`config.mk`:
```
export PLATFORM = ihp-sg13g2
export DESIGN_NAME = if_stage
export DESIGN_NICKNAME = d
export VERILOG_FILES = /design/src/rtl/if_stage_pkg.sv /design/src/rtl/if_stage_pc_reg.sv /design/src/rtl/if_stage.sv
export SDC_FILE = /design/constraint.sdc
export NUM_CORES = 1
export LEC_CHECK = 0
export ABC_CLOCK_PERIOD_IN_PS = 1520
export BUFFER_PORTS_ARGS = -buffer_cell sg13g2_buf_1
export CORE_MARGIN = 22
export CORE_UTILIZATION = 40
export CTS_BUF_LIST = sg13g2_buf_8
export CTS_CLUSTER_DIAMETER = 200
export CTS_CLUSTER_SIZE = 6
export DETAILED_ROUTE_END_ITERATION = 12
export PLACE_DENSITY = 0.63
export SLEW_MARGIN = 0
export SYNTH_ARGS = -nofsm -noshare
export SYNTH_HDL_FRONTEND = slang
export SYNTH_SLANG_ARGS = --single-unit
```
`constraint.sdc`:
```
create_clock -name clk -period 1.52 [get_ports clk]
set_input_delay 0 -clock clk [delete_from_list [all_inputs] [get_ports clk]]
set_output_delay 0 -clock clk [all_outputs]
set_load 0.05 [all_outputs]
```
`src/rtl/if_stage_pkg.sv`:
```
// Shared pipeline package for the instruction fetch stage.
// Holds the fetch FSM state encoding, the NOP encoding and the default reset PC.
package if_stage_pkg;

    typedef enum logic [1:0] {
        StIdle,
        StReq,
        StDrop
    } fetch_state_e;

    localparam logic [31:0] NOP              = 32'h0000_0000;
    localparam logic [31:0] RESET_PC_DEFAULT = 32'h0000_0000;

endpackage

```
`src/rtl/if_stage_pc_reg.sv`:
```
// Program counter register with its next-PC mux.
// Ports:
//   clk, rst        clock, synchronous active-low reset
//   redirect        load the word-aligned target (wins over advance)
//   target          redirect address
//   advance         step the PC by PC_STEP
//   pc              current PC
//   pc_next         value the PC takes at the next posedge (reset aside)
//   pc_plus_step    pc + PC_STEP, modulo 2^32
module pc_reg
    import if_stage_pkg::*;
#(
    parameter logic [31:0] RESET_PC = RESET_PC_DEFAULT,
    parameter int unsigned PC_STEP  = 4
) (
    input  logic        clk,
    input  logic        rst,
    input  logic        redirect,
    input  logic [31:0] target,
    input  logic        advance,
    output logic [31:0] pc,
    output logic [31:0] pc_next,
    output logic [31:0] pc_plus_step
);

    logic [31:0] pc_q;
    logic        unused_target_lsbs;

    // Low target bits are dropped: fetch addresses are always word aligned.
    assign unused_target_lsbs = ^target[1:0];

    assign pc_plus_step = pc_q + 32'(PC_STEP);

    always_comb begin
        pc_next = pc_q;
        if (redirect) begin
            pc_next = {target[31:2], 2'b00};
        end else if (advance) begin
            pc_next = pc_plus_step;
        end
    end

    always_ff @(posedge clk) begin
        if (!rst) begin
            pc_q <= RESET_PC;
        end else begin
            pc_q <= pc_next;
        end
    end

    assign pc = pc_q;

endmodule

```
`src/rtl/if_stage.sv`:
```
// Instruction fetch stage: issues word fetches to instruction memory, handles
// stalls and branch redirects, and squashes responses made stale by a redirect.
// Ports:
//   clk, rst                  clock, synchronous active-low reset
//   pc_write_n                1 = hold PC (stall), 0 = advance
//   branch_taken/_target      redirect request from ID
//   imem_req/imem_addr        memory request valid / address
//   imem_ready/imem_rdata     memory accept + data (same cycle)
//   pc_out                    PC+PC_STEP of the fetched instruction
//   inst_out                  fetched instruction or NOP
//   if_flush                  squash IF/ID on redirect
//   fetch_busy                request outstanding and not ready
module if_stage
    import if_stage_pkg::*;
#(
    parameter logic [31:0] RESET_PC = RESET_PC_DEFAULT,
    parameter int unsigned PC_STEP  = 4
) (
    input  logic        clk,
    input  logic        rst,
    input  logic        pc_write_n,
    input  logic        branch_taken,
    input  logic [31:0] branch_target,
    output logic        imem_req,
    output logic [31:0] imem_addr,
    input  logic        imem_ready,
    input  logic [31:0] imem_rdata,
    output logic [31:0] pc_out,
    output logic [31:0] inst_out,
    output logic        if_flush,
    output logic        fetch_busy
);

    fetch_state_e state_q, state_d;
    logic [31:0]  req_addr_q, req_addr_d;
    logic [31:0]  pc, pc_next, pc_plus_step;
    logic         in_req, fetch_ok, advance;

    assign in_req   = (state_q == StReq);
    // A response is usable only in REQ, on ready, and without a competing redirect.
    assign fetch_ok = in_req && imem_ready && !branch_taken;
    assign advance  = fetch_ok && !pc_write_n;

    pc_reg #(
        .RESET_PC (RESET_PC),
        .PC_STEP  (PC_STEP)
    ) u_pc_reg (
        .clk          (clk),
        .rst          (rst),
        .redirect     (branch_taken),
        .target       (branch_target),
        .advance      (advance),
        .pc           (pc),
        .pc_next      (pc_next),
        .pc_plus_step (pc_plus_step)
    );

    always_comb begin
        state_d    = state_q;
        req_addr_d = req_addr_q;
        unique case (state_q)
            StIdle: begin
                // Track the PC (including a redirect taken here) so REQ starts at pc.
                req_addr_d = pc_next;
                state_d    = StReq;
            end
            StReq: begin
                if (imem_ready) begin
                    req_addr_d = pc_next;
                end else if (branch_taken) begin
                    // Keep the outstanding address stable; its data will be dropped.
                    state_d = StDrop;
                end
            end
            StDrop: begin
                // A branch with ready here still retires the stale request; the
                // newest target is picked up through pc_next.
                if (imem_ready) begin
                    req_addr_d = pc_next;
                    state_d    = StReq;
                end
            end
            default: begin
                state_d = StIdle;
            end
        endcase
    end

    always_ff @(posedge clk) begin
        if (!rst) begin
            state_q    <= StIdle;
            req_addr_q <= RESET_PC;
        end else begin
            state_q    <= state_d;
            req_addr_q <= req_addr_d;
        end
    end

    always_comb begin
        imem_req   = (state_q != StIdle);
        imem_addr  = req_addr_q;
        inst_out   = fetch_ok ? imem_rdata : NOP;
        pc_out     = (in_req && imem_ready) ? (req_addr_q + 32'(PC_STEP)) : pc_plus_step;
        if_flush   = imem_req && branch_taken;
        fetch_busy = imem_req && !imem_ready;
    end

endmodule
```
## Word-level counts from Yosys, hierarchy flattened

Cells that the tools add are included.
W data, S select, Z words.

| storage, ports and cells | value |
|---|---|
| bits in registers | 66 |
| output and inout bits | 99 |
| logic and storage cells | 35 |

| operators by class | value |
|---|---|
| $add $sub $neg | 2 |
| equal/unequal tests | 6 |
| multiplexer cells | 10 |
| reductions and logical operators | 14 |

Operator list:

| operator | number |
|---|---|
| $mux W32 | 5 |
| $add A32 B3 Y32 const B | 2 |
| $pmux W32 S2 | 1 |
| $mux W2 | 3 |
| $ne A2 B2 Y1 const B | 3 |
| $pmux W2 S3 | 1 |
| $logic_and A1 B1 Y1 | 5 |
| $reduce_bool A2 Y1 | 2 |
| $logic_not A1 Y1 | 3 |
| $reduce_and A3 Y1 | 1 |
| $eq A2 B1 Y1 const B | 1 |
| $eq A2 B2 Y1 const B | 1 |
| $logic_not A2 Y1 | 1 |
| $ne A2 B1 Y1 const B | 1 |
| $reduce_and A2 Y1 | 1 |
| $reduce_or A2 Y1 | 1 |

## Logic depth before layout (Yosys ltp)

Gate-level depths: netlist (run 1).

| depth | value |
|---|---|
| depth after elaboration | 8 |
| mapped depth | 8 |
| depth with buffers taken out | 5 |

## Hierarchy

From an unflattened synthesis (run 1), not the netlist that was laid out.

| unflattened totals | value |
|---|---|
| cell total of the unflattened synthesis | 713 |
| area, all modules | 10102.4 um^2 |

By module, submodules not included:

| module | times used | cells each | area each (um^2) | sequential area each (um^2) |
|---|---|---|---|---|
| if_stage | 1 | 380 | 5405.0 | 1665.6 |
| pc_reg | 1 | 333 | 4697.4 | 1567.6 |

## Least setup slack after synthesis (run 1)

OpenSTA, ideal clock, no wires.

| timing | value |
|---|---|
| path type | register -> output |
| from | register req_addr_q[3], in the netlist imem_addr[3] |
| to | output pc_out[31] |
| data arrival time | 1810 ps |
| data required time | 1520 ps |
| path slack | -290 ps |
| stages on the path, launching flop included | 9 |
| cells stage by stage | dfrbpq_1 buf_2 and4_1 buf_2 nand3_1 buf_1 nor4_1 nand3_1 a221oi_1 |

| on the way | value |
|---|---|
| cells in the longest elaborated chain, start to end | 2 |

Ends and longest elaborated chain:

| element | RTL line | RTL |
|---|---|---|
| from (decl) | if_stage.sv:35 | `logic [31:0] req_addr_q, req_addr_d;` |
| from (signal assigned) | if_stage.sv:95 | `req_addr_q <= req_addr_d;` |
| $add A32 B3 Y32 | if_stage.sv:103 | `pc_out = (in_req && imem_ready) ? (req_addr_q + 32'(PC_STEP)) : pc_plus_step;` |
| $mux W32 | if_stage.sv:103 |  |
| to (decl) | if_stage.sv:28 | `output logic [31:0] pc_out,` |

No other way between the ends.

## Worst setup path after layout (run 1)

| timing | value |
|---|---|
| from | register u_pc_reg.pc_q[5], in the netlist u_pc_reg.pc[5] |
| to | output pc_out[31] |

| on the way | value |
|---|---|
| cells in the longest elaborated chain, start to end | 2 |

Ends and longest elaborated chain:

| element | RTL line | RTL |
|---|---|---|
| from (decl) | if_stage_pc_reg.sv:26 | `logic [31:0] pc_q;` |
| from (signal assigned) | if_stage_pc_reg.sv:47 | `pc_q <= pc_next;` |
| $add A32 B3 Y32 | if_stage_pc_reg.sv:32 | `assign pc_plus_step = pc_q + 32'(PC_STEP);` |
| $mux W32 | if_stage.sv:103 |  |

No other way between the ends.

==> flow_summary_export.csv, run 1 <==
group,metric,value,unit
routing,dr_wl_metal4,722,microns
cts,cts_made_buffers,17,
placed_design,globalplace.congestion,0.566,
routing,drc,0,
die,fp-row-count,40,
logic_synthesis,synth.distinct_cells,30,
setup_path,cpMaxStageDelayCell,"a221oi_1",
global_routing,busiest_layer,"Metal2",
timing,setup_violations,6,
routing,first_pass_iters,5,
cts,cts_tree,"done",
pwr,p_switching,1.30,mW
pwr,internal-power,3.77,mW
timing,drv_fanout,1,
pwr,p_per_area,378,mW/mm^2
setup_path,cpPeakStageDelay,0.29,ns
setup_path,crit_path_start_kind,"flip-flop",
die,die-area,0.0397,sq mm
logic_synthesis,synth_area,0.00964,sq mm
pwr,p_total,5.07,mW
logic_synthesis,seq_area_frac_synth,33.5,%
die,start_util,41.1,%
timing,maxSlewHeadroom,86.5,%
die,die-height,199,microns
timing,finalCritPeriodShare,104,%
routing,via_per_inst,5.61,
routing,metal2_length,14600,microns
cts,ctsLongestPathBuffers,2,
routing,drtIter0Drc,300,
cts,clk_pin_slew,0.03,ns
global_routing,track_usage,9.25,%
timing,hold_violations,0,
pwr,sw_frac_of_total,25.6,%
setup_path,critPathCaptureType,"output pin",
setup_path,crit_chain,"nand4_1 -> buf_4 -> nor4_2 -> buf_4 -> nand3_1 -> xor2_1 -> a221oi_1 -> buf_8",
timing,rsz0062_at_grt,"yes",
final_layout,multi_input_area,0.00575,sq mm
pwr,comb_power_share,21.6,%
final_layout,fin_area,0.0134,sq mm
routing,avgRoutedWirePerCell,26.4,microns
timing,max_freq,631,MHz
placed_design,port_buffers,165,
timing,period_minus_slack,1.58,ns
pwr,vdd_drop_max,0.0132,V
final_layout,final_nets,1097,
die,coreArea,0.0234,sq mm
die,tap_cells,0,
outcome,outcome,"complete, but fails checks",
cts,clkLatencyLatePin,0.23,ns
min_path,hold_path_class,"in -> reg",
final_layout,drive_gt1_share,14.3,%
global_routing,groute.layer.metal4.usage,0.113,%
pwr,clkPwrFrac,27.2,%
routing,routed_wl,27500,microns
setup_path,critical_path_class,"reg -> out",
placed_design,dp.cells,957,
final_layout,stdcell_count,1040,
pwr,p_leak,703,nW
global_routing,grt_start_max_net_pins,17,
placed_design,hpwl,22200,microns
final_layout,regArea,0.00326,sq mm
cts,cts.sinks,66,
routing,drtAntennaViolNets,0,
routing,metal3_length,12200,microns
cts,h-tree-depth,4,
logic_synthesis,ys_warn_count,1,
timing,worst_pin_slew,0.338,ns
global_routing,antenna_found_initial,0,
placed_design,postPlaceCellArea,0.0121,sq mm
routing,vias,5832,
global_routing,gr-total-overflow,0,
final_layout,areaGrowthSynthToFinish,39.0,%
global_routing,grtUsagemetal3,14.8,%
die,pin_count,168,
setup_path,crit_top_cell,"buf_4",
global_routing,grt_pass1_wl,41400,microns
cts,root_buffer,"buf_8",
logic_synthesis,synthesis.instances,690,
timing,fin_skew,0.00687,ns
setup_path,crit_arrival,1.58,ns
logic_synthesis,syn_area_per_cell,14.0,sq um
outcome,failed_checks,"fanout limit, setup timing",
setup_path,cp_max_fo,5,
setup_path,crit_required,1.52,ns
final_layout,fillers,1373,
timing,final.setup.worst_slack,-0.0647,ns
global_routing,grt_pass1_vias,5928,
timing,drv_slew,0,
run,cap_violations,0,
global_routing,metal2_usage,23.1,%
final_layout,diodes,0,
logic_synthesis,synth-seq-cells,66,
pwr,p_seq_share,51.1,%
die,die_w,199,microns
-- power groups by stage --
stage / sequential (mW) / combinational [mW] / clock (mW)
2_1_floorplan: 2.67 / 0.587 / 0
3_3_place_gp: 2.61 / 1.04 / 0
3_5_place_dp: 2.61 / 1.05 / 0
4_1_cts: 2.59 / 1.09 / 1.40
5_1_grt: 2.60 / 1.18 / 1.49
6_report: 2.59 / 1.10 / 1.38
-- kinds of logic (layout without fill, tap and decap cells) --
logic type | count (synthesis) | after routing | synth area share [%]
simple gates | 321 | 321 | 31.4
other cells | 1 | 66 | 0.0753
xor+xnor | 66 | 66 | 9.93
compound gates | 117 | 117 | 11.7
flops | 66 | 66 | 33.5
buf+inv | 91 | 376 | 8.09
mux | 28 | 28 | 5.27
-- per-layer routing --
metal | share of wire, % | vias up
Metal1 | - | 3069
Metal2 | 53 | 2639
Metal3 | 44 | 124
Metal4 | 2.6 | 0
Metal5 | 0 | -
-- Yosys cell counts, drive strengths merged --
cell type / n / share of area, %
and3: 16 / 2.1
or2: 3 / 0.28
and4: 9 / 1.4
inv: 20 / 1.1
tiehi: 1 / 0.075
buf: 71 / 7.0
nor3: 27 / 2.5
nand2: 39 / 2.9
o21ai: 48 / 4.5
xnor2: 46 / 6.9
nor2b: 7 / 0.66
nor4: 15 / 2.3
nand2b: 10 / 0.94
xor2: 20 / 3.0
nand3b: 2 / 0.26
a21oi: 52 / 4.9
dfrbpq: 66 / 34
and2: 48 / 4.5
nor2: 51 / 3.8
or3: 5 / 0.66
a221oi: 4 / 0.60
nand3: 58 / 5.5
or4: 2 / 0.30
a21o: 13 / 1.7
mux2: 28 / 5.3
nand4: 29 / 3.3
-- timing repair --
action,in CTS,in global routing
hold buffers,15,0
setup endpoints to repair,52,69
pin swaps,19,21
endpoints found under the hold margin,15,0
setup buffers,20,18
gates resized for setup,38,28
-- final cells by class --
cell class | instances | area share [%]
timing repair buffer | 325 | 24.8
sequential | 66 | 24.3
tie | 66 | 3.57
multi-input combinational | 532 | 42.9
clock buffer | 17 | 2.99
clock inverter | 14 | 0.568
inverter | 20 | 0.812
-- worst paths after layout --
check                    startpoint         endpoint  slack [ns]  cells after the start
setup / recovery     u_pc_reg.pc[5]       pc_out[31]       -0.06                      8
setup reg to reg         state_q[1]  u_pc_reg.pc[29]        0.05                      7
hold / removal    branch_target[27]  u_pc_reg.pc[27]        0.03                      3
hold reg to reg      u_pc_reg.pc[0]   u_pc_reg.pc[0]        0.30                      1
-- critical path, delay by kind of cell (launching register included) --
kind                   cells  cell delay (ns)
buffers and inverters      3             0.42
AND/OR/NAND/NOR            3             0.33
AO/OA/AOI/OAI              1             0.29
flip-flops                 1             0.18
XOR/XNOR                   1             0.12
-- cell usage in the layout (no fill, tap or decap), types with 15 or more instances in the layout --
master | synthesis | routed
buf_8 | 6 | 58
o21ai_1 | 48 | 48
xor2_1 | 20 | 20
buf_1 | 51 | 220
mux2_1 | 28 | 26
nand4_1 | 29 | 29
dlygate4sd3_1 | 0 | 15
nand3_1 | 58 | 58
nor2_1 | 51 | 48
nand2_1 | 39 | 38
a21oi_1 | 52 | 51
and2_1 | 48 | 48
xnor2_1 | 46 | 46
tiehi | 1 | 66
inv_1 | 20 | 34
dfrbpq_2 | 0 | 17
nor3_1 | 27 | 24
and3_1 | 16 | 15
buf_2 | 8 | 35
dfrbpq_1 | 66 | 49
-- metrics by stage --
step / hold WS, ns / TNS, ns / setup WS (ns) / utilization [%]
floorplan: 0.0587 / -0.0874 / -0.0874 / -
global placement: 0.196 / 0 / 0.0389 / 51.8
detailed placement: 0.201 / -0.000586 / -0.000586 / 51.8
CTS: 0.0152 / -0.194 / -0.0909 / 56.1
global route: 0.0279 / -1.78 / -0.164 / 57.2
finish: 0.0293 / -0.117 / -0.0647 / 57.2
Power figures use the tool's default switching activity.
==> run 2, diff against run 1 <==
--- a/config.mk
+++ b/config.mk
@@ -14,6 +14,7 @@
 export CTS_CLUSTER_SIZE = 6
 export DETAILED_ROUTE_END_ITERATION = 12
 export PLACE_DENSITY = 0.63
+export SETUP_SLACK_MARGIN = 0.05
 export SLEW_MARGIN = 0
 export SYNTH_ARGS = -nofsm -noshare
 export SYNTH_HDL_FRONTEND = slang
==> run 2 against run 1 <==
  * Largest cell class unchanged
  * Wire length grew 3.2%
  * Final cell count grew 2.5%
  * Hold slack lost 0.0033 ns
  * Clock skew grew 0.00088 ns
  * Setup slack gained 0.039 ns
  * Die area is the same
  * The flow still finishes with violations (fanout limit, setup timing)
  * Sequential power is essentially flat
  * Clock power is essentially flat
  * Register-to-register slack gained 0.03 ns
  * Highest routed layer unchanged
  * Sequential share of layout area shrank 0.78 points
==> flow_summary_export.csv, run 2 (synthesis results as in run 1) <==
group,metric,value,unit
setup_path,cp_max_fo,8,
outcome,failed_checks,"fanout limit, setup timing",
global_routing,grt_pass1_wl,42100,microns
final_layout,drive_gt1_share,17.6,%
placed_design,dp.cells,957,
setup_path,reg2reg_slack,0.08,ns
pwr,vdd_drop_max,0.0123,V
global_routing,antenna_found_initial,0,
min_path,hold_depth,3,
outcome,outcome,"complete, but fails checks",
placed_design,hpwl,22200,microns
pwr,p_seq_share,50.5,%
final_layout,stdcell_count,1066,
die,fp-row-count,40,
routing,drtIter0Drc,353,
global_routing,gr-total-overflow,0,
routing,drc,0,
pwr,p_per_area,369,mW/mm^2
placed_design,postPlaceCellArea,0.0121,sq mm
global_routing,grt_pass1_vias,6027,
routing,dr_wl_metal4,1060,microns
die,die_w,199,microns
setup_path,r2r_cells,9,
setup_path,crit_family,"simple AND/OR/NAND/NOR gates",
cts,cts_made_buffers,17,
die,pin_count,168,
final_layout,multi_input_area,0.00582,sq mm
setup_path,reg2reg_to,"imem_addr[16]",
setup_path,critical_path_class,"reg -> out",
final_layout,diodes,0,
final_layout,final_common_cell,"buf_1",
pwr,clkPwrFrac,27.0,%
cts,clkLatencyLatePin,0.23,ns
die,die-area,0.0397,sq mm
timing,final.setup.worst_slack,-0.0254,ns
pwr,comb_power_share,22.5,%
final_layout,final_nets,1123,
routing,drtAntennaViolNets,0,
routing,first_pass_iters,4,
die,coreArea,0.0234,sq mm
min_path,min-delay-start,"branch_target[27]",
placed_design,port_buffers,165,
setup_path,critPathCaptureType,"output pin",
final_layout,fillers,1354,
setup_path,cp_num_buf_inv,1,
setup_path,crit_path_start_kind,"flip-flop",
setup_path,crit_chain,"nand4_1 -> nor2_2 -> nand3_1 -> xor2_1 -> a221oi_1 -> buf_8",
timing,maxSlewHeadroom,88.6,%
global_routing,track_usage,9.40,%
cts,root_buffer,"buf_8",
min_path,holdPathEnd,"u_pc_reg.pc[27]",
final_layout,regArea,0.00327,sq mm
timing,max_freq,647,MHz
routing,via_per_inst,5.69,
pwr,p_leak,680,nW
setup_path,crit_arrival,1.55,ns
timing,rsz0062_at_grt,"yes",
setup_path,cpMaxStageDelayCell,"dfrbpq_1",
timing,drv_fanout,1,
cts,cts_tree,"done",
cts,ctsLongestPathBuffers,2,
die,tap_cells,0,
die,start_util,41.1,%
timing,hold_violations,0,
setup_path,crit_start,"u_pc_reg.pc[25]",
timing,finalCritPeriodShare,102,%
timing,fin_setup_tns,-0.0382,ns
run,cap_violations,0,
timing,worst_pin_slew,0.287,ns
timing,fin_skew,0.00775,ns
timing,drv_slew,0,
cts,clk_pin_slew,0.03,ns
pwr,internal-power,3.80,mW
routing,metal2_length,14800,microns
pwr,p_switching,1.32,mW
routing,avgRoutedWirePerCell,26.6,microns
setup_path,r2r_start,"u_pc_reg.pc[5]",
placed_design,globalplace.congestion,0.566,
timing,setup_violations,4,
min_path,hold_path_class,"in -> reg",
setup_path,crit_required,1.52,ns
pwr,sw_frac_of_total,25.7,%
cts,h-tree-depth,4,
routing,metal3_length,12400,microns
global_routing,grt_start_max_net_pins,17,
final_layout,areaGrowthSynthToFinish,44.0,%
setup_path,cpPeakStageDelay,0.29,ns
final_layout,final_cell_mix,"buf_1, buf_8, tiehi, nand3_1, o21ai_1",
die,die-height,199,microns
final_layout,fin_area,0.0139,sq mm
routing,routed_wl,28300,microns
cts,cts.sinks,66,
timing,period_minus_slack,1.55,ns
routing,vias,6063,
## run 2: cell count changes in the layout (fill, tap and decap cells not counted), moves of 5 or more
| cell | previous run | this run |
|---|---|---|
| buf_4 | 14 | 20 |
| buf_8 | 58 | 68 |
| dfrbpq_2 | 17 | 22 |
| a21oi_2 | 1 | 6 |
| buf_1 | 220 | 225 |
| dfrbpq_1 | 49 | 44 |
| a21oi_1 | 51 | 46 |
| buf_2 | 35 | 40 |
## run 2: power groups by stage
stage / sequential, mW / combinational (mW) / clock, mW
after floorplan: 2.67 / 0.587 / 0
after global placement: 2.61 / 1.04 / 0
after detailed placement: 2.61 / 1.05 / 0
after CTS: 2.59 / 1.11 / 1.40
after global routing: 2.60 / 1.24 / 1.49
final: 2.59 / 1.15 / 1.38
## run 2: routing by layer
layer   GRT usage [%]  share of wire (%)  vias up
Metal2           23.5                 52     2770
Metal4         0.0791                3.7        0
Metal5              0                  0        -
Metal3           15.0                 44      173
Metal1              -                  -     3120
## run 2: area by class of cell
class	count	share of cell area (%)
Multi-Input combinational cell	532	41.9
Timing Repair Buffer	351	26.9
Sequential cell	66	23.6
Tie cell	66	3.45
Clock buffer	17	2.89
Inverter	20	0.784
Clock inverter	14	0.549
## run 2: worst max path at each step
| stage | end | cells past startpoint |
|---|---|---|
| 2_1_floorplan | pc_out[31] | 8 |
| 3_3_place_gp | pc_out[31] | 6 |
| 3_5_place_dp | pc_out[31] | 6 |
| 4_1_cts | pc_out[31] | 8 |
| 5_1_grt | pc_out[19] | 9 |
| 6_report | pc_out[31] | 6 |
## run 2: what timing repair did
action	CTS	global route
pin swaps	23	23
setup buffers	44	20
setup endpoints to repair	59	90
endpoints found under the hold margin	15	0
hold buffers	15	0
gates resized for setup	58	62
## run 2: worst register-to-register path, stage by stage, from the launching register on
cell and delay (ns):
dfrbpq_1 0.18, nand4_1 0.12, buf_4 0.11, buf_8 0.08, nor4_2 0.15, buf_2 0.14, buf_2 0.09, nand4_1 0.19
mux2_1 0.18, a21oi_2 0.06
## run 2: per-stage QoR
stage	power, mW	hold slack, ns	setup WS [ns]	util (%)
global route	5.32	0.0240	-0.157	59.2
detailed placement	3.66	0.201	-0.000586	51.8
CTS	5.10	0.0152	-0.0905	57.2
global placement	3.65	0.196	0.0389	51.8
floorplan	3.26	0.0587	-0.0874	-
finish	5.12	0.0260	-0.0254	59.2
